===== config.mk =====
export PLATFORM = asap7
export DESIGN_NAME = sync_fifo_ptr_ctrl
export DESIGN_NICKNAME = d
export VERILOG_FILES = /design/src/rtl/axi_xbar_fifo_pkg.sv /design/src/rtl/fifo_ptr_cnt.sv /design/src/rtl/sync_fifo_ptr_ctrl.sv
export SDC_FILE = /design/constraint.sdc
export NUM_CORES = 1
export LEC_CHECK = 0
export BUFFER_PORTS_ARGS = -buffer_cell BUFx2_ASAP7_75t_R
export CORE_MARGIN = 1.2
export CORE_UTILIZATION = 55
export CORNER = WC
export CTS_BUF_LIST = BUFx8_ASAP7_75t_R
export DETAILED_ROUTE_END_ITERATION = 7
export HOLD_SLACK_MARGIN = 8.0
export PLACE_DENSITY = 0.88
export SYNTH_ARGS = -nofsm -noshare
export SYNTH_HDL_FRONTEND = slang
export SYNTH_SLANG_ARGS = --single-unit

===== constraint.sdc =====
# times in ps, capacitances in fF
create_clock -name clk -period 980 [get_ports clk]
set_input_delay 196 -clock clk [delete_from_list [all_inputs] [get_ports clk]]
set_output_delay 196 -clock clk [all_outputs]
set_load 1 [all_outputs]

===== src/rtl/axi_xbar_fifo_pkg.sv =====
// Shared definitions for the crossbar same-clock FIFO controller:
// gray-code conversion, level-width helper and status-register bit map.
package axi_xbar_fifo_pkg;

  // Bit positions of the FIFO flags inside the crossbar status register.
  localparam int STAT_FULL_IDX   = 0;
  localparam int STAT_EMPTY_IDX  = 1;
  localparam int STAT_AFULL_IDX  = 2;
  localparam int STAT_AEMPTY_IDX = 3;
  localparam int STAT_OVF_IDX    = 4;
  localparam int STAT_UDF_IDX    = 5;
  localparam int STAT_W          = 6;

  // Level and threshold values must hold 0..DEPTH, one bit wider than the address.
  function automatic int lvl_width(input int addr_size);
    return addr_size + 1;
  endfunction

  // Binary to reflected gray code; callers narrow the result to their pointer width.
  function automatic logic [31:0] bin2gray(input logic [31:0] bin);
    return bin ^ (bin >> 1);
  endfunction

endpackage


===== src/rtl/fifo_ptr_cnt.sv =====
// Wrapping binary FIFO pointer with increment enable and synchronous reset.
// PTR_W is ADDR_SIZE+1 so the pointer wraps modulo 2*DEPTH.
// Optional gray output when SYNC_FIFO_GRAY_PTR_EN is defined.
module fifo_ptr_cnt
  import axi_xbar_fifo_pkg::*;
#(
  parameter int PTR_W = 5
) (
  input  logic             clk,
  input  logic             rst,
  input  logic             inc_i,
  output logic [PTR_W-1:0] ptr_o,
  output logic [PTR_W-1:0] ptr_next_o
`ifdef SYNC_FIFO_GRAY_PTR_EN
  ,
  output logic [PTR_W-1:0] ptr_gray_o
`endif
);

  logic [PTR_W-1:0] ptr_q;
  logic [PTR_W-1:0] ptr_d;

  // Natural binary wrap at 2**PTR_W gives the modulo-2*DEPTH behaviour for free.
  assign ptr_d = ptr_q + PTR_W'(inc_i);

  // Pointer register; reset returns it to entry 0.
  always_ff @(posedge clk) begin
    // NOTE: state registers use non-blocking assignment so every flop samples pre-edge values.
    if (rst) begin
      ptr_q <= '0;
    end else begin
      ptr_q <= ptr_d;
    end
  end

`ifdef SYNC_FIFO_GRAY_PTR_EN
  logic [PTR_W-1:0] gray_q;

  // Gray copy registered from the next pointer so it lines up with ptr_q.
  always_ff @(posedge clk) begin
    if (rst) begin
      gray_q <= '0;
    end else begin
      gray_q <= PTR_W'(bin2gray(32'(ptr_d)));
    end
  end

  assign ptr_gray_o = gray_q;
`endif

  assign ptr_o      = ptr_q;
  assign ptr_next_o = ptr_d;

endmodule


===== src/rtl/sync_fifo_ptr_ctrl.sv =====
// Single-clock FIFO pointer/flag controller driving an external dual-port RAM.
// Tracks write/read pointers, occupancy, full/empty, programmable almost
// thresholds and sticky overflow/underflow.
// Optional macro SYNC_FIFO_GRAY_PTR_EN adds registered gray pointer outputs.
module sync_fifo_ptr_ctrl
  import axi_xbar_fifo_pkg::*;
#(
  parameter int ADDR_SIZE = 4
) (
  input  logic                 clk,
  input  logic                 rst,
  input  logic                 wr_en,
  input  logic                 rd_en,
  input  logic [ADDR_SIZE:0]   afull_thresh,
  input  logic [ADDR_SIZE:0]   aempty_thresh,
  input  logic                 err_clr,
  output logic [ADDR_SIZE-1:0] wr_addr,
  output logic [ADDR_SIZE-1:0] rd_addr,
  output logic                 wr_fire,
  output logic                 rd_fire,
  output logic                 full,
  output logic                 empty,
  output logic                 almost_full,
  output logic                 almost_empty,
  output logic [ADDR_SIZE:0]   level,
  output logic                 overflow,
  output logic                 underflow
`ifdef SYNC_FIFO_GRAY_PTR_EN
  ,
  output logic [ADDR_SIZE:0]   wr_ptr_gray,
  output logic [ADDR_SIZE:0]   rd_ptr_gray
`endif
);

  localparam int               LVL_W     = lvl_width(ADDR_SIZE);
  localparam int               DEPTH     = 1 << ADDR_SIZE;
  localparam logic [LVL_W-1:0] DEPTH_LVL = LVL_W'(DEPTH);

  logic [LVL_W-1:0] wr_ptr_q, wr_ptr_d;
  logic [LVL_W-1:0] rd_ptr_q, rd_ptr_d;

  logic [LVL_W-1:0] level_q, level_d;
  logic             full_q, full_d;
  logic             empty_q, empty_d;
  logic             afull_q, afull_d;
  logic             aempty_q, aempty_d;
  logic             ovf_q, ovf_d;
  logic             udf_q, udf_d;

  // Acceptance from the registered flags; reset blocks any RAM access that cycle.
  assign wr_fire = wr_en & ~full_q & ~rst;
  assign rd_fire = rd_en & ~empty_q & ~rst;

  fifo_ptr_cnt #(
    .PTR_W (LVL_W)
  ) u_wr_ptr (
    .clk        (clk),
    .rst        (rst),
    .inc_i      (wr_fire),
    .ptr_o      (wr_ptr_q),
    .ptr_next_o (wr_ptr_d)
`ifdef SYNC_FIFO_GRAY_PTR_EN
    ,
    .ptr_gray_o (wr_ptr_gray)
`endif
  );

  fifo_ptr_cnt #(
    .PTR_W (LVL_W)
  ) u_rd_ptr (
    .clk        (clk),
    .rst        (rst),
    .inc_i      (rd_fire),
    .ptr_o      (rd_ptr_q),
    .ptr_next_o (rd_ptr_d)
`ifdef SYNC_FIFO_GRAY_PTR_EN
    ,
    .ptr_gray_o (rd_ptr_gray)
`endif
  );

  // Next-state occupancy, flags and sticky errors.
  always_comb begin
    // NOTE: every always_comb output gets a default first so no path can infer a latch.
    level_d  = '0;
    full_d   = 1'b0;
    empty_d  = 1'b1;
    afull_d  = 1'b0;
    aempty_d = 1'b1;
    ovf_d    = 1'b0;
    udf_d    = 1'b0;

    // Pointer distance equals level + wr_fire - rd_fire since level never exceeds DEPTH
    // and the pointers wrap at 2*DEPTH.
    level_d  = wr_ptr_d - rd_ptr_d;
    full_d   = (level_d == DEPTH_LVL);
    empty_d  = (level_d == '0);
    afull_d  = (level_d >= afull_thresh);
    aempty_d = (level_d <= aempty_thresh);

    // A new error event wins over a simultaneous clear.
    ovf_d = (wr_en & full_q) | (ovf_q & ~err_clr);
    udf_d = (rd_en & empty_q) | (udf_q & ~err_clr);
  end

  // Status registers, loaded from next-state values so flags track level without lag.
  always_ff @(posedge clk) begin
    if (rst) begin
      level_q  <= '0;
      full_q   <= 1'b0;
      empty_q  <= 1'b1;
      afull_q  <= 1'b0;
      aempty_q <= 1'b1;
      ovf_q    <= 1'b0;
      udf_q    <= 1'b0;
    end else begin
      level_q  <= level_d;
      full_q   <= full_d;
      empty_q  <= empty_d;
      afull_q  <= afull_d;
      aempty_q <= aempty_d;
      ovf_q    <= ovf_d;
      udf_q    <= udf_d;
    end
  end

  // Wrap bits only matter for the distance computation, not for RAM addressing.
  logic unused_ptr_msbs;
  assign unused_ptr_msbs = wr_ptr_q[ADDR_SIZE] ^ rd_ptr_q[ADDR_SIZE];

  assign wr_addr      = wr_ptr_q[ADDR_SIZE-1:0];
  assign rd_addr      = rd_ptr_q[ADDR_SIZE-1:0];
  assign level        = level_q;
  assign full         = full_q;
  assign empty        = empty_q;
  assign almost_full  = afull_q;
  assign almost_empty = aempty_q;
  assign overflow     = ovf_q;
  assign underflow    = udf_q;

endmodule


===== asap7_excerpts/config.mk =====
# Excerpt of asap7/config.mk
# A value set with ?= is a default, which the design's own settings replace.
export DONT_USE_CELLS          = *x1p*_ASAP7* *xp*_ASAP7*
export DONT_USE_CELLS          += SDF* ICG*
export IO_PLACER_H             ?= M4
export IO_PLACER_V             ?= M5
export PLACE_DENSITY ?= 0.60
export MIN_ROUTING_LAYER       ?= M2
export MIN_CLK_ROUTING_LAYER   ?= M4
export MAX_ROUTING_LAYER       ?= M7

===== asap7_excerpts/tech.lef =====
# Excerpt of asap7/lef/asap7_tech_1x_201209.lef
LAYER M1
  TYPE ROUTING ;
  DIRECTION VERTICAL ;
  PITCH 0.036 ;
  WIDTH 0.018 ;
END M1
LAYER M2
  TYPE ROUTING ;
  DIRECTION HORIZONTAL ;
  WIDTH 0.018 ;
  PITCH 0.045 0.036 ;
END M2
LAYER M3
  TYPE ROUTING ;
  DIRECTION VERTICAL ;
  PITCH 0.036 ;
  WIDTH 0.018 ;
END M3
LAYER M4
  TYPE ROUTING ;
  DIRECTION HORIZONTAL ;
  PITCH 0.048 ;
  WIDTH 0.024 ;
END M4
LAYER M5
  TYPE ROUTING ;
  DIRECTION VERTICAL ;
  PITCH 0.048 ;
  WIDTH 0.024 ;
END M5
LAYER M6
  TYPE ROUTING ;
  DIRECTION HORIZONTAL ;
  PITCH 0.064 ;
  WIDTH 0.032 ;
END M6
LAYER M7
  TYPE ROUTING ;
  DIRECTION VERTICAL ;
  PITCH 0.064 ;
  WIDTH 0.032 ;
  TYPE ROUTING ;
  DIRECTION VERTICAL ;
END M7
# Excerpt of asap7/lef/asap7sc7p5t_28_R_1x_220121a.lef
SITE asap7sc7p5t
  CLASS CORE ;
  SIZE 0.054 BY 0.270 ;
END asap7sc7p5t

===== asap7_excerpts/setRC.tcl =====
# Excerpt of asap7/setRC.tcl
# kohm/um and fF/um, for estimates until the routed wires are extracted.
set_layer_rc -layer M2 -resistance 4.62311E-02 -capacitance 1.84542E-01
set_layer_rc -layer M3 -resistance 3.63251E-02 -capacitance 1.53955E-01
set_layer_rc -layer M4 -resistance 2.03083E-02 -capacitance 1.89434E-01
set_layer_rc -layer M5 -resistance 1.93005E-02 -capacitance 1.71593E-01
set_layer_rc -layer M6 -resistance 1.18619E-02 -capacitance 1.76146E-01
set_layer_rc -layer M7 -resistance 1.25311E-02 -capacitance 1.47030E-01
set_wire_rc -signal -resistance 3.23151E-02 -capacitance 1.73323E-01
set_wire_rc -clock -resistance 5.13971E-02 -capacitance 1.44549E-01

===== asap7_excerpts/cells.lib =====
/* An excerpt, not the whole library; the values are those that the flow read. Cells: for some kinds
   of gate, the type with the most instances after synthesis of the first run. It also covers part
   of the worst setup path after layout of the first run. Some of that path's arcs have their delay
   table, with only the index points near the path's slews and loads. Where several tables fit an
   arc's edges, the slowest sets its delay; tables that set no delay on this path are left out. All
   files have the units and conditions of the first. Other cells, attributes and tables are omitted.
   */
/* asap7/lib/NLDM/asap7sc7p5t_AO_RVT_SS_nldm_211120.lib.gz */
library (asap7sc7p5t_AO_RVT_SS_nldm_211120) {
  delay_model : table_lookup;
  capacitive_load_unit (1,ff);
  leakage_power_unit : "1pW";
  time_unit : "1ps";
  voltage_unit : "1V";
  input_threshold_pct_fall : 50;
  input_threshold_pct_rise : 50;
  nom_temperature : 100;
  nom_voltage : 0.63;
  output_threshold_pct_fall : 50;
  output_threshold_pct_rise : 50;
  slew_lower_threshold_pct_fall : 10;
  slew_lower_threshold_pct_rise : 10;
  slew_upper_threshold_pct_fall : 90;
  slew_upper_threshold_pct_rise : 90;
  operating_conditions (PVT_0P63V_100C) {
    process : 1;
    temperature : 100;
    voltage : 0.63;
  }
  lu_table_template (delay_template_7x7_x1) {
    variable_1 : input_net_transition;
    variable_2 : total_output_net_capacitance;
  }
  cell (AO21x1_ASAP7_75t_R) {
    area : 0.08748;
    pin (Y) {
      direction : output;
      function : "(A1 * A2) + (B)";
      timing () {
        related_pin : "A2";
        timing_sense : positive_unate;
        timing_type : combinational;
        cell_rise (delay_template_7x7_x1) {
          index_1 ("20, 40, 80");
          index_2 ("0.72, 1.44");
          values ( \
            "29.2245, 34.4322", \
            "34.8006, 40.0565", \
            "42.3147, 47.6701" \
          );
        }
      }
    }
    pin (A1) {
      direction : input;
      capacitance : 0.514506;
    }
    pin (A2) {
      direction : input;
      capacitance : 0.528252;
    }
    pin (B) {
      direction : input;
      capacitance : 0.529141;
    }
  }
}
/* asap7/lib/NLDM/asap7sc7p5t_INVBUF_RVT_SS_nldm_220122.lib.gz */
library (asap7sc7p5t_INVBUF_RVT_SS_nldm_211120) {
  lu_table_template (delay_template_7x7_x1) {
    variable_1 : input_net_transition;
    variable_2 : total_output_net_capacitance;
  }
  cell (BUFx2_ASAP7_75t_R) {
    area : 0.0729;
    leakage_power () {
      value : 1885.9;
    }
    pin (Y) {
      direction : output;
      function : "A";
      timing () {
        related_pin : "A";
        timing_sense : positive_unate;
        timing_type : combinational;
        cell_fall (delay_template_7x7_x1) {
          index_1 ("5, 10, 20");
          index_2 ("5.76, 11.52");
          values ( \
            "40.2369, 54.6986", \
            "41.8852, 56.3616", \
            "45.5072, 60.0092" \
          );
        }
      }
    }
    pin (A) {
      direction : input;
      capacitance : 0.5065;
    }
  }
  cell (INVx1_ASAP7_75t_R) {
    area : 0.04374;
    leakage_power () {
      value : 707.158;
    }
    pin (Y) {
      direction : output;
      function : "!A";
      timing () {
        related_pin : "A";
        timing_sense : negative_unate;
        timing_type : combinational;
        cell_fall (delay_template_7x7_x1) {
          index_1 ("40, 80");
          index_2 ("2.88, 5.76");
          values ( \
            "31.9242, 45.8725", \
            "44.0278, 61.344" \
          );
        }
      }
    }
    pin (A) {
      direction : input;
      capacitance : 0.578766;
    }
  }
}
/* asap7/lib/NLDM/asap7sc7p5t_SEQ_RVT_SS_nldm_220123.lib */
library (asap7sc7p5t_SEQ_RVT_SS_nldm_220123) {
  cell (DFFHQNx1_ASAP7_75t_R) {
    area : 0.2916;
    leakage_power () {
      value : 3148.24;
    }
    pin (QN) {
      direction : output;
      function : "IQN";
    }
    pin (CLK) {
      direction : input;
      capacitance : 0.446638;
    }
    pin (D) {
      direction : input;
      capacitance : 0.524726;
    }
    ff (IQN,IQNN) {
      clocked_on : "CLK";
      next_state : "!D";
    }
  }
}
/* asap7/lib/NLDM/asap7sc7p5t_SIMPLE_RVT_SS_nldm_211120.lib.gz */
library (asap7sc7p5t_SIMPLE_RVT_SS_nldm_211120) {
  lu_table_template (delay_template_7x7_x1) {
    variable_1 : input_net_transition;
    variable_2 : total_output_net_capacitance;
  }
  cell (AND2x2_ASAP7_75t_R) {
    area : 0.08748;
    leakage_power () {
      value : 2258.46;
    }
    pin (Y) {
      direction : output;
      function : "(A * B)";
    }
    pin (A) {
      direction : input;
      capacitance : 0.447496;
    }
    pin (B) {
      direction : input;
      capacitance : 0.490388;
    }
  }
  cell (AND4x1_ASAP7_75t_R) {
    area : 0.10206;
    pin (Y) {
      direction : output;
      function : "(A * B * C * D)";
      timing () {
        related_pin : "C";
        timing_sense : positive_unate;
        timing_type : combinational;
        cell_rise (delay_template_7x7_x1) {
          index_1 ("10, 20, 40");
          index_2 ("1.44, 2.88, 5.76");
          values ( \
            "50.4085, 61.403, 80.9783", \
            "52.4657, 63.4462, 83.0144", \
            "56.3401, 67.2773, 86.8373" \
          );
        }
      }
    }
    pin (A) {
      direction : input;
      capacitance : 0.553061;
    }
    pin (B) {
      direction : input;
      capacitance : 0.510941;
    }
    pin (C) {
      direction : input;
      capacitance : 0.507309;
    }
    pin (D) {
      direction : input;
      capacitance : 0.526481;
    }
  }
  cell (FAx1_ASAP7_75t_R) {
    area : 0.20412;
    pin (CON) {
      direction : output;
      function : "(!A * !B) + (!A * !CI) + (!B * !CI)";
      timing () {
        related_pin : "A";
        timing_sense : negative_unate;
        timing_type : combinational;
        when : "(B * !CI)";
        cell_rise (delay_template_7x7_x1) {
          index_1 ("20, 40, 80");
          index_2 ("0.72, 1.44");
          values ( \
            "33.7142, 43.0608", \
            "39.079, 48.4331", \
            "47.6236, 58.2134" \
          );
        }
      }
    }
    pin (SN) {
      direction : output;
      function : "(A * B * !CI) + (A * !B * CI) + (!A * B * CI) + (!A * !B * !CI)";
    }
    pin (A) {
      direction : input;
      capacitance : 1.68142;
    }
    pin (B) {
      direction : input;
      capacitance : 1.83977;
    }
    pin (CI) {
      direction : input;
      capacitance : 1.3961;
    }
  }
  cell (NOR2x1_ASAP7_75t_R) {
    area : 0.08748;
    leakage_power () {
      value : 1352.53;
    }
    pin (Y) {
      direction : output;
      function : "(!A * !B)";
    }
    pin (A) {
      direction : input;
      capacitance : 0.940205;
    }
    pin (B) {
      direction : input;
      capacitance : 0.955654;
    }
  }
  cell (XNOR2x2_ASAP7_75t_R) {
    area : 0.16038;
    pin (Y) {
      direction : output;
      function : "(A * B) + (!A * !B)";
      timing () {
        related_pin : "B";
        timing_sense : negative_unate;
        timing_type : combinational;
        when : "!A";
        cell_rise (delay_template_7x7_x1) {
          index_1 ("10, 20");
          index_2 ("1.44, 2.88, 5.76");
          values ( \
            "43.8185, 49.056, 58.6787", \
            "46.7809, 52.0103, 61.6559" \
          );
        }
      }
    }
    pin (A) {
      direction : input;
      capacitance : 0.902191;
    }
    pin (B) {
      direction : input;
      capacitance : 0.858791;
    }
  }
}

=== Word level (Yosys, flattened, before mapping) ===
Index checks and enable logic that the tools add are counted.

* Add/sub/neg operators: 3
* Order comparisons: 2
* Equal/unequal tests: 1
* Bitwise logic cells: 14
* Reductions and logical operators: 1

{| class="wikitable"
|+ Operator list
! operator !! count
|-
| 5-bit by 1-bit adder with 5-bit output || 2
|-
| 1-bit bitwise AND || 8
|-
| 5-bit equality test (second input constant) || 1
|-
| 5-bit greater-or-equal comparator || 1
|-
| 5-bit <= comparator || 1
|-
| 5-bit zero test || 1
|-
| 5-bit subtractor || 1
|-
| 1-bit inverter || 4
|-
| 1-bit bitwise OR || 2
|}

* Bits in registers: 21
* Bits of input ports: 15
* Output and inout port bits: 21
* Logic and storage cells: 30

=== Depth between registers and ports, before layout ===
Gate-level depths: netlist of the first run.

* Word-level depth: 6
* Depth in mapped cells: 13
* Mapped depth without buffers: 13

=== Cells and area by module ===
Synthesis of the first run repeated with hierarchy kept, for this count alone.

* Cells, all modules: 137
* Area, all modules: 17.321 um^2

{| class="wikitable"
|+ By module, submodules not included
! module !! instances !! cells an instance !! area an instance (um^2) !! seq. area each (um^2)
|-
| sync_fifo_ptr_ctrl || 1 || 85 || 10.498 || 3.208
|-
| fifo_ptr_cnt || 2 || 26 || 3.412 || 1.458
|}

=== Worst setup path before layout of the first run ===
No wires, ideal clock.

* Path kind: input -> register
* From: input rst
* To: register aempty_q (netlist: almost_empty)
* Setup time: 28.8 ps
* Data arrival time: 754.2 ps
* Required time: 951.2 ps
* Setup slack: 197.0 ps
* Cell stages on the path: 10
* Path buffers: 1
* Cells stage by stage: BUFx2 OR3x1 OA211x2 INVx1 FAx1 INVx1 FAx1 AO22x1 OA222x2 OA31x2

* Word-level cells in the longest chain between the ends: 5
* Elaborated cells between the ends (all ways): 7
* Those cells by class: add/sub (3); order compare (1); bitwise (3)

{| class="wikitable"
|+ Ends and longest elaborated chain
! element !! RTL line !! source
|-
| start: declaration || sync_fifo_ptr_ctrl.sv:11 || <nowiki>input logic rst,</nowiki>
|-
| 1-bit inverter || sync_fifo_ptr_ctrl.sv:51, sync_fifo_ptr_ctrl.sv:52 ||
|-
| 1-bit bitwise AND (on tied branches) || sync_fifo_ptr_ctrl.sv:51, sync_fifo_ptr_ctrl.sv:52 ||
|-
| 5-bit by 1-bit adder with 5-bit output || fifo_ptr_cnt.sv:24 || <nowiki>assign ptr_d = ptr_q + PTR_W'(inc_i);</nowiki>
|-
| 5-bit subtractor || sync_fifo_ptr_ctrl.sv:95 || <nowiki>level_d = wr_ptr_d - rd_ptr_d;</nowiki>
|-
| 5-bit <= comparator || sync_fifo_ptr_ctrl.sv:99 || <nowiki>aempty_d = (level_d <= aempty_thresh);</nowiki>
|-
| end signal: assignment || sync_fifo_ptr_ctrl.sv:121 || <nowiki>aempty_q <= aempty_d;</nowiki>
|-
| end: declaration || sync_fifo_ptr_ctrl.sv:46 || <nowiki>logic aempty_q, aempty_d;</nowiki>
|}

Several ways; a longest one is shown, not always the timed one.
A chain may end at the register's enable or synchronous reset.

=== Worst setup path after layout of the first run ===
* From: input rst
* To: register empty_q (netlist: empty)

* Word-level cells in the longest chain between the ends: 5
* Elaborated cells between the ends (all ways): 7
* Those cells by class: add/sub (3); bitwise (3); reduce/logical (1)

{| class="wikitable"
|+ Ends and longest elaborated chain
! element !! RTL line !! source
|-
| 1-bit inverter || sync_fifo_ptr_ctrl.sv:51 || <nowiki>assign wr_fire = wr_en & ~full_q & ~rst;</nowiki>
|-
| 1-bit bitwise AND || sync_fifo_ptr_ctrl.sv:51 ||
|-
| 5-bit by 1-bit adder with 5-bit output || fifo_ptr_cnt.sv:24 ||
|-
| named net u_wr_ptr.ptr_next_o[1] || fifo_ptr_cnt.sv:13 || <nowiki>output logic [PTR_W-1:0] ptr_next_o</nowiki>
|-
| 5-bit subtractor || sync_fifo_ptr_ctrl.sv:95 ||
|-
| 5-bit zero test || sync_fifo_ptr_ctrl.sv:97 || <nowiki>empty_d = (level_d == '0);</nowiki>
|-
| end signal: assignment || sync_fifo_ptr_ctrl.sv:119 || <nowiki>empty_q <= empty_d;</nowiki>
|-
| end: declaration || sync_fifo_ptr_ctrl.sv:44 || <nowiki>logic empty_q, empty_d;</nowiki>
|}

The timed path passes the listed nets, and every way through them passes these cells.

=== The excerpt's cells in the synthesized netlist of the first run ===
{| class="wikitable"
|+ Cells by type
! cell !! count !! area of all instances (um^2)
|-
| INVx1 || 25 || 1.094
|-
| DFFHQNx1 || 21 || 6.124
|-
| NOR2x1 || 12 || 1.050
|-
| BUFx2 || 12 || 0.875
|-
| AND2x2 || 9 || 0.787
|-
| XNOR2x2 || 8 || 1.283
|-
| AO21x1 || 6 || 0.525
|-
| AND4x1 || 3 || 0.306
|-
| FAx1 || 2 || 0.408
|-
| other types (29) || 54 || 6.911
|-
| all cells || 152 || 19.362
|}

=== Slew, load and delay along the final worst setup path of the first run ===
Extracted parasitics: loads include the wires, and delays are computed at the effective capacitance, not at the whole load.

* Path kind: input -> register
* Arrival at the input port: 196.0 ps

{| class="wikitable"
|+ Arc by arc
! cell !! timing arc !! edges !! wire delay to the input (ps) !! input transition (ps) !! output load (fF) !! cell delay (ps) !! arrival at the output (ps)
|-
| BUFx2 || A->Y || fall->fall || 0.0 || 0.1 || 10.39 || 48.5 || 244.6
|-
| INVx1 || A->Y || fall->rise || 2.0 || 63.6 || 1.23 || 29.8 || 276.4
|-
| AND4x1 || C->Y || rise->rise || 0.1 || 35.2 || 3.16 || 68.1 || 344.6
|-
| XNOR2x2 || B->Y || rise->fall || 0.3 || 58.3 || 3.80 || 73.2 || 418.1
|-
| FAx1 || A->CON || fall->rise || 0.5 || 32.1 || 0.61 || 35.6 || 454.2
|-
| INVx1 || A->Y || rise->fall || 0.0 || 53.4 || 3.09 || 37.0 || 491.2
|-
| FAx1 || A->CON || fall->rise || 0.2 || 42.7 || 1.18 || 45.7 || 537.1
|-
| XOR2x2 || B->Y || rise->rise || 0.1 || 67.3 || 0.92 || 45.5 || 582.8
|-
| XNOR2x2 || B->Y || rise->fall || 0.1 || 17.3 || 0.95 || 53.2 || 636.0
|-
| XNOR2x2 || B->Y || fall->rise || 0.1 || 16.4 || 5.22 || 58.6 || 694.7
|-
| AND4x1 || B->Y || rise->rise || 0.3 || 46.8 || 1.95 || 61.0 || 756.1
|-
| AO21x1 || A2->Y || rise->rise || 0.2 || 40.7 || 0.71 || 34.8 || 791.1
|}

* Data arrival time: 791.2 ps
* Required time: 1025.7 ps
* Setup slack: 234.5 ps

==> flow_metrics.env, run 1 <==
export IMPL_status="finished, final reports clean"
export IMPL_avgSynthCellArea_sq_um=0.1274
export IMPL_multi_input_area_sq_um=10.86
export IMPL_synth_seq_area_share=0.3163
export IMPL_max_clock_path_buffers=2
export IMPL_cap_violations=0
export IMPL_cts_tree="done"
export IMPL_r2r_start="empty"
export IMPL_netlist_top_cells_count="INVx1, DFFHQNx1, BUFx2, NOR2x1, AND2x2"
export IMPL_rsz0062_at_grt="no"
export IMPL_start_util=0.5802
export IMPL_seq_area_sq_um=6.124
export IMPL_die_x_um=8.333
export IMPL_hold_start="u_wr_ptr.ptr_o[4]"
export IMPL_wl_m4_um=39
export IMPL_diodes=0
export IMPL_synth_area_sq_um=19.36
export IMPL_hpwlAfterDp_um=297.5
export IMPL_ir_drop_uv=1990
export IMPL_p_leak_nw=293.2
export IMPL_die_y_um=8.333
export IMPL_dr_wl_m3_um=189
export IMPL_layout_area_overhead_vs_synth_pct=17.92
export IMPL_cts_root_buffer="BUFx8"
export IMPL_nets=198
export IMPL_synth_cells=152
export IMPL_fin_setup_tns_ps=0
export IMPL_finalCritPeriodShare=0.7607
export IMPL_n_fill_cell=157
export IMPL_firstDrtPassIters=2
export IMPL_viasPerCell=6.000
export IMPL_totalPowerFinal_uw=51.12
export IMPL_cts_inserted_buffers=3
export IMPL_synth_largest_area_cell="DFFHQNx1"
export IMPL_crit_path_top_delay_cell="XNOR2x2"
export IMPL_hold_violations=0
export IMPL_syn_num_nets=169
export IMPL_dp_cells=218
export IMPL_power_density_nw_per_um2=2239
export IMPL_fin_cells=222
export IMPL_period_needed_ps=745.5
export IMPL_drive_above_1_share=0.4667
export IMPL_grt_max_degree=14
export IMPL_drtIter0Drc=10
export IMPL_num_vias=1332
export IMPL_synthMostInstantiatedCell="INVx1"
export IMPL_synth_top_area_frac=0.3163
export IMPL_ys_warn_count=1
export IMPL_postSynth_asyncResetShare=0
export IMPL_cpMostUsedCell="XNOR2x2"
export IMPL_overflow=0
export IMPL_track_usage=0.06689
export IMPL_cts_htree_levels=1
export IMPL_hold_path_class="reg2reg"
export IMPL_ioPinCount=36
export IMPL_synth_area_leaders="DFFHQNx1, XNOR2x2, INVx1"
export IMPL_die_area_sq_um=69.44
export IMPL_cp_data_arrival_time_ps=791
export IMPL_grt_pass1_wl_um=588
export IMPL_core_area_sq_um=33.37
export IMPL_slew_viol_final=0
export IMPL_tightest_slew_ps=215.2
export IMPL_antenna_left=0
export IMPL_clock_sinks=21
export IMPL_crit_fanout=11
export IMPL_cp_start_kind="primary input"
export IMPL_ys_flop_type="DFFHQNx1"
export IMPL_synth_distinct_cells=38
export IMPL_startpoint="rst"
export IMPL_finClkSkew_ps=2.296
export IMPL_numPortBuffers=35
export IMPL_clock_latency_ps=64
export IMPL_synth_seq_cells=21
export IMPL_critPathTopFamily="XOR/XNOR gates"
export IMPL_critPathBufInv=3
export IMPL_slowest_delay_ps=73
export IMPL_cp_cell_sequence="BUFx2, INVx1, AND4x1, XNOR2x2, FAx1, INVx1, FAx1, XOR2x2, XNOR2x2, XNOR2x2, AND4x1, AO21x1"
export IMPL_path_clk_slew_ps=23
export IMPL_finalSetupViolCount=0
export IMPL_crit_type="in2reg"
export IMPL_wl_m2_um=113
export IMPL_wl_per_cell_um=1.626
export IMPL_drc=0
export IMPL_rows=21
export IMPL_ctsResizeCount=0
export IMPL_cts_hold_buf=0
export IMPL_place_gp_congestion=0.4634
export IMPL_postCtsSetupBuffers=0
export IMPL_endpoint_kind="flop"
export IMPL_relSlewSlack=0.3275
export IMPL_fmaxAchievable_ghz=1.341
export IMPL_crit_required_ps=1026
export IMPL_totalWireLength_um=361
export IMPL_grt_pass1_vias=1338
[final timing paths]
check / to / slack, ps / cells after the start
setup reg to reg: almost_empty / 300 / 12
hold / removal: u_wr_ptr.ptr_o[4] / 115 / 2
setup / recovery: empty / 234 / 12
hold reg to reg: u_wr_ptr.ptr_o[4] / 115 / 2
[metal layers]
| layer | vias to the layer above | track usage | share of wire |
|---|---|---|---|
| M1 | 535 | - | - |
| M2 | 682 | 0.1223 | 0.31 |
| M3 | 87 | 0.1510 | 0.52 |
| M4 | 28 | 0.02639 | 0.11 |
| M5 | 0 | 0.02489 | 0.050 |
| M6 | 0 | 0 | 0 |
| M7 | - | 0 | 0 |
[tightest hold or removal path: stages, from the launching register on]
cell      delay, ps
DFFHQNx1         78
XNOR2x2          42
NOR2x1           15
[report_power, final]
group,total [mW],internal (mW),switching [mW]
Clock,0.0148,0.00837,0.00646
Combinational,0.0136,0.00679,0.00655
Sequential,0.0227,0.0220,0.000705
Total,0.0511,0.0371,0.0137
[cell type report]
| cell class | count | area share |
|---|---|---|
| sequential | 21 | 0.2682 |
| clock buffer | 3 | 0.02299 |
| clock inverter | 1 | 0.002554 |
| tap | 42 | 0.05364 |
| timing repair buffer | 38 | 0.1213 |
| multi-input combinational | 89 | 0.4757 |
| inverter | 28 | 0.05556 |
[flip-flops by register name (all words and copies together) (netlist names)]
signal / count
empty: 1
full: 1
underflow: 1
overflow: 1
level: 5
almost_full: 1
u_wr_ptr.ptr_o: 5
u_rd_ptr.ptr_o: 5
almost_empty: 1
[placed cells by master (no fill, tap or decap), types with 4 or more instances in the layout]
cell type	n
NOR2x1	12
AND2x2	9
DFFHQNx1	21
XOR2x2	4
OR2x2	5
AO21x1	6
INVx2	4
XNOR2x2	8
OR4x1	4
INVx1	25
OR3x1	5
BUFx2	38
[stage by stage]
stage,area (sq um),hold WS [ps],setup WS (ps),util
after floorplan,19.36,108.7,197.0,-
after global placement,22.25,111.9,181.9,0.6667
after detailed placement,22.25,112.3,165.7,0.6667
after CTS,22.83,114.1,235.2,0.6841
after global routing,22.83,120.2,207.7,0.6841
final,22.83,114.6,234.5,0.6841
[cells by family (layout without fill, tap and decap cells)]
| logic type | after synthesis | after routing | share of synthesized area |
|---|---|---|---|
| simple gates | 51 | 51 | 0.2605 |
| buf+inv | 42 | 70 | 0.1227 |
| compound gates | 23 | 23 | 0.1709 |
| flops | 21 | 21 | 0.3163 |
| xor+xnor | 13 | 13 | 0.1084 |
| fa+ha+maj | 2 | 2 | 0.02108 |
(Power assumes the default switching activity.)
==> inputs of run 2 (changes only) <==
- clock period: 980 -> 770 ps (I/O delays scaled with it)
==> flow_metrics.env, run 2 (same netlist as run 1, synthesis figures left out) <==
export IMPL_status="finished, final reports clean"
export IMPL_hpwlAfterDp_um=285.8
export IMPL_hold_start="u_wr_ptr.ptr_o[4]"
export IMPL_grt_pass1_vias=1318
export IMPL_drc=0
export IMPL_layout_area_overhead_vs_synth_pct=18.68
export IMPL_numPortBuffers=35
export IMPL_reg2reg_slack_ps=114
export IMPL_ioPinCount=36
export IMPL_die_area_sq_um=69.44
export IMPL_drive_above_1_share=0.4725
export IMPL_hold_violations=0
export IMPL_final_cell_mix="BUFx2, INVx1, DFFHQNx1"
export IMPL_track_usage=0.06559
export IMPL_cap_violations=0
export IMPL_hold_ws_ps=113.2
export IMPL_drtIter0Drc=27
export IMPL_clock_latency_ps=64
export IMPL_cp_start_kind="primary input"
export IMPL_num_vias=1313
export IMPL_finalSetupViolCount=0
export IMPL_postCtsSetupBuffers=0
export IMPL_grt_max_degree=16
export IMPL_fin_setup_tns_ps=0
export IMPL_crit_required_ps=816
export IMPL_antenna_left=0
export IMPL_reg2regPathDepth=12
export IMPL_period_needed_ps=683.0
export IMPL_rows=21
export IMPL_r2r_end="almost_empty"
export IMPL_endpoint_kind="flop"
export IMPL_seq_power_share=0.443
export IMPL_cp_data_arrival_time_ps=729
export IMPL_r2r_start="empty"
export IMPL_internal_power_uw=47.49
export IMPL_wl_per_cell_um=1.558
export IMPL_slew_viol_final=0
export IMPL_core_area_sq_um=33.37
export IMPL_die_x_um=8.333
export IMPL_cts_hold_buf=0
export IMPL_finalCritPeriodShare=0.8870
export IMPL_max_clock_path_buffers=2
export IMPL_fmaxAchievable_ghz=1.464
export IMPL_worstHoldPathCells=2
export IMPL_relSlewSlack=0.6457
export IMPL_totalWireLength_um=349
export IMPL_rsz0062_at_grt="no"
export IMPL_nets=200
export IMPL_grt_pass1_wl_um=577
export IMPL_firstDrtPassIters=2
export IMPL_cts_root_buffer="BUFx8"
export IMPL_viasPerCell=5.862
export IMPL_diodes=0
export IMPL_overflow=0
export IMPL_crit_type="in2reg"
export IMPL_min_to="u_wr_ptr.ptr_o[4]"
export IMPL_path_clk_slew_ps=23
export IMPL_crit_fanout=7
export IMPL_hold_path_class="reg2reg"
export IMPL_finClkSkew_ps=2.394
export IMPL_cts_tree="done"
export IMPL_p_leak_nw=295.4
export IMPL_clock_sinks=21
export IMPL_tightest_slew_ps=113.4
export IMPL_p_sw_frac=0.2674
export IMPL_p_comb_frac=0.267
export IMPL_final_common_cell="BUFx2"
export IMPL_ir_drop_uv=2216
export IMPL_cts_htree_levels=1
export IMPL_ctsResizeCount=0
export IMPL_cts_inserted_buffers=3
export IMPL_p_clk_frac=0.290
export IMPL_start_util=0.5802
export IMPL_place_gp_congestion=0.4749
export IMPL_power_density_nw_per_um2=2839
export IMPL_die_y_um=8.333
export IMPL_netSwitchingPower_uw=17.44
==> run 2: cell types whose count changed in the layout (fill, tap and decap cells not counted), sizes merged <==
cell | previous run | this run
BUF | 41 | 43
==> run 2: power groups by stage <==
stage / logic, mW / clock network (mW) / registers, mW
after CTS: 0.0175 / 0.0191 / 0.0289
after floorplan: 0.0134 / 0 / 0.0297
after global routing: 0.0185 / 0.0200 / 0.0290
after global placement: 0.0171 / 0 / 0.0297
after detailed placement: 0.0175 / 0 / 0.0298
final: 0.0174 / 0.0189 / 0.0289
==> run 2: metrics by stage <==
step	setup WS [ps]	util	cells	total power [mW]	cell area [sq um]
floorplan	28.99	-	152	0.04311	19.36
global placement	23.29	0.6710	220	0.04689	22.39
detailed placement	13.45	0.6710	220	0.04722	22.39
CTS	87.07	0.6885	224	0.06560	22.98
global route	63.77	0.6885	224	0.06741	22.98
finish	87.01	0.6885	224	0.06523	22.98
==> run 2: layer usage <==
| layer | routed length, um | vias to the layer above | track usage |
|---|---|---|---|
| M4 | 34 | 24 | 0.02579 |
| M7 | 0 | - | 0 |
| M1 | - | 540 | - |
| M5 | 23 | 0 | 0.03111 |
| M6 | 0 | 0 | 0 |
| M2 | 120 | 679 | 0.1225 |
| M3 | 170 | 70 | 0.1407 |
==> run 2: how the worst max path moves through the flow <==
stage	depth (start not counted)	end	from	slack (ps)
floorplan	10	almost_empty	rst	29
global placement	13	almost_full	rst	23
detailed placement	14	almost_full	rst	13
CTS	14	almost_full	rst	87
global route	14	almost_full	rst	64
finish	14	almost_full	rst	87
==> run 2: area by class of cell <==
class                   instances  area, sq um
inverters                      28        1.268
clock inverters                 1      0.05832
repair buffers                 40        2.916
clock buffers                   3       0.5249
flip-flops and latches         21        6.124
multi-input cells              89        10.86
fillers                       166        10.40
well taps                      42        1.225
==> run 2: critical path: stages <==
cell and delay, ps:
BUFx2 39, INVx1 23, AND4x1 67, OA211x2 58
INVx1 20, FAx1 31, INVx1 37, FAx1 43
XOR2x2 50, XNOR2x2 44, XNOR2x2 67, AOI22x1 26
AO21x1 36, AO31x2 32
==> inputs of run 3 (changes only) <==
--- a/config.mk
+++ b/config.mk
@@ -14,4 +14,5 @@
 export HOLD_SLACK_MARGIN = 8.0
 export PLACE_DENSITY = 0.88
+export REMOVE_ABC_BUFFERS = 1
 export SYNTH_ARGS = -nofsm -noshare
 export SYNTH_HDL_FRONTEND = slang
==> constraint.sdc (replaced) <==
# times in ps, capacitances in fF
create_clock -name clk -period 770 [get_ports clk]
set_input_delay 0 -clock clk [delete_from_list [all_inputs] [get_ports clk]]
set_output_delay 0 -clock clk [all_outputs]
set_load 1 [all_outputs]
==> flow_metrics.env, run 3 (same netlist as run 1, synthesis figures left out) <==
export IMPL_numPortBuffers=35
export IMPL_grt_pass1_wl_um=569
export IMPL_period_needed_ps=677.6
export IMPL_drive_above_1_share=0.4947
export IMPL_hold_path_class="in2reg"
export IMPL_n_fill_cell=174
export IMPL_seq_power_share=0.442
export IMPL_firstDrtPassIters=3
export IMPL_worstHoldPathCells=5
export IMPL_final_cell_mix="BUFx2, INVx1, DFFHQNx1"
export IMPL_tightest_slew_ps=103.0
export IMPL_hold_ws_ps=10.69
export IMPL_power_density_nw_per_um2=2777
export IMPL_path_clk_slew_ps=23
export IMPL_crit_fanout=6
export IMPL_totalWireLength_um=345
export IMPL_antenna_left=0
export IMPL_core_area_sq_um=33.37
export IMPL_finalSetupViolCount=0
export IMPL_die_x_um=8.333
export IMPL_multi_input_area_sq_um=10.86
export IMPL_wl_m2_um=125
export IMPL_netSwitchingPower_uw=17.20
export IMPL_reg2regPathDepth=12
export IMPL_postCtsSetupBuffers=0
export IMPL_status="finished, final reports clean"
export IMPL_drtIter0Drc=28
export IMPL_final_common_cell="BUFx2"
export IMPL_internal_power_uw=47.92
export IMPL_finClkSkew_ps=2.507
export IMPL_die_area_sq_um=69.44
export IMPL_relSlewSlack=0.6781
export IMPL_ir_drop_uv=2922
export IMPL_fin_setup_tns_ps=0
export IMPL_track_usage=0.06393
export IMPL_fmaxAchievable_ghz=1.476
export IMPL_finalCritPeriodShare=0.8800
export IMPL_cts_tree="done"
export IMPL_hold_violations=0
export IMPL_diodes=0
export IMPL_max_clock_path_buffers=2
export IMPL_cp_data_arrival_time_ps=724
export IMPL_p_clk_frac=0.284
export IMPL_cts_hold_buf=9
export IMPL_num_vias=1376
export IMPL_cts_htree_levels=1
export IMPL_overflow=0
export IMPL_cts_inserted_buffers=3
export IMPL_ctsResizeCount=0
export IMPL_clock_latency_ps=63
export IMPL_die_y_um=8.333
export IMPL_p_comb_frac=0.274
export IMPL_seq_area_sq_um=6.124
export IMPL_p_sw_frac=0.2630
export IMPL_hpwlAfterDp_um=271.9
export IMPL_cp_start_kind="flop"
export IMPL_clock_sinks=21
export IMPL_ioPinCount=36
export IMPL_slew_viol_final=0
export IMPL_wl_per_cell_um=1.487
export IMPL_start_util=0.5802
export IMPL_viasPerCell=5.931
export IMPL_grt_pass1_vias=1346
export IMPL_nets=208
export IMPL_grt_max_degree=14
export IMPL_drc=0
export IMPL_cap_violations=0
export IMPL_place_gp_congestion=0.4749
export IMPL_dr_wl_m3_um=161
export IMPL_wl_m4_um=35
export IMPL_endpoint_kind="flop"
export IMPL_rsz0062_at_grt="no"
export IMPL_rows=21
export IMPL_cts_root_buffer="BUFx8"
export IMPL_crit_type="reg2reg"
export IMPL_layout_area_overhead_vs_synth_pct=21.69
export IMPL_crit_required_ps=816
export IMPL_p_leak_nw=304.1
## run 3: cell types whose count changed in the layout (fill, tap and decap cells not counted), sizes merged
cell  previous run  this run
BUF             43        51
## run 3: routing by layer
layer  global-route usage  part of all wire
M2                 0.1296              0.36
M3                 0.1338              0.47
M4                0.02280              0.10
M5                0.02551             0.064
M6                      0                 0
M7                      0                 0
## run 3: layout make-up
type,instances,area share
clock buffers,3,0.02228
clock inverters,1,0.002475
inverters,28,0.05384
multi-input cells,89,0.4610
flip-flops and latches,21,0.2599
well taps,42,0.05198
repair buffers,48,0.1485
## run 3: power by group through the flow
stage	Combinational, mW	Sequential [mW]	Clock (mW)
floorplan	0.0122	0.0297	0
global placement	0.0170	0.0297	0
detailed placement	0.0172	0.0297	0
CTS	0.0180	0.0289	0.0188
global route	0.0190	0.0290	0.0195
finish	0.0179	0.0289	0.0186
## run 3: critical path, cell delays in order (launching register included)
cell and delay (ps):
DFFHQNx1 90, NAND2x1 39, OR3x1 66, OA211x2 72
INVx1 24, FAx1 28, INVx1 39, FAx1 36
XOR2x2 59, XNOR2x2 53, XNOR2x2 58, OA222x2 55
OA31x2 39
## run 3: path summary, 6_finish.rpt
check	start	end	slack [ps]
max	empty	almost_empty	92
min	afull_thresh[4]	almost_full	11
max reg2reg	empty	almost_empty	92
min reg2reg	u_wr_ptr.ptr_o[4]	u_wr_ptr.ptr_o[4]	113
## run 3: stage by stage
stage / util / std cells / area, sq um / total power [mW] / setup slack (ps)
after floorplan: - / 138 / 18.25 / 0.04185 / 109.1
after global placement: 0.6689 / 219 / 22.32 / 0.04670 / 109.8
after detailed placement: 0.6689 / 219 / 22.32 / 0.04694 / 97.88
after CTS: 0.7060 / 232 / 23.56 / 0.06569 / 93.89
after global routing: 0.7060 / 232 / 23.56 / 0.06751 / 66.98
final: 0.7060 / 232 / 23.56 / 0.06542 / 92.43
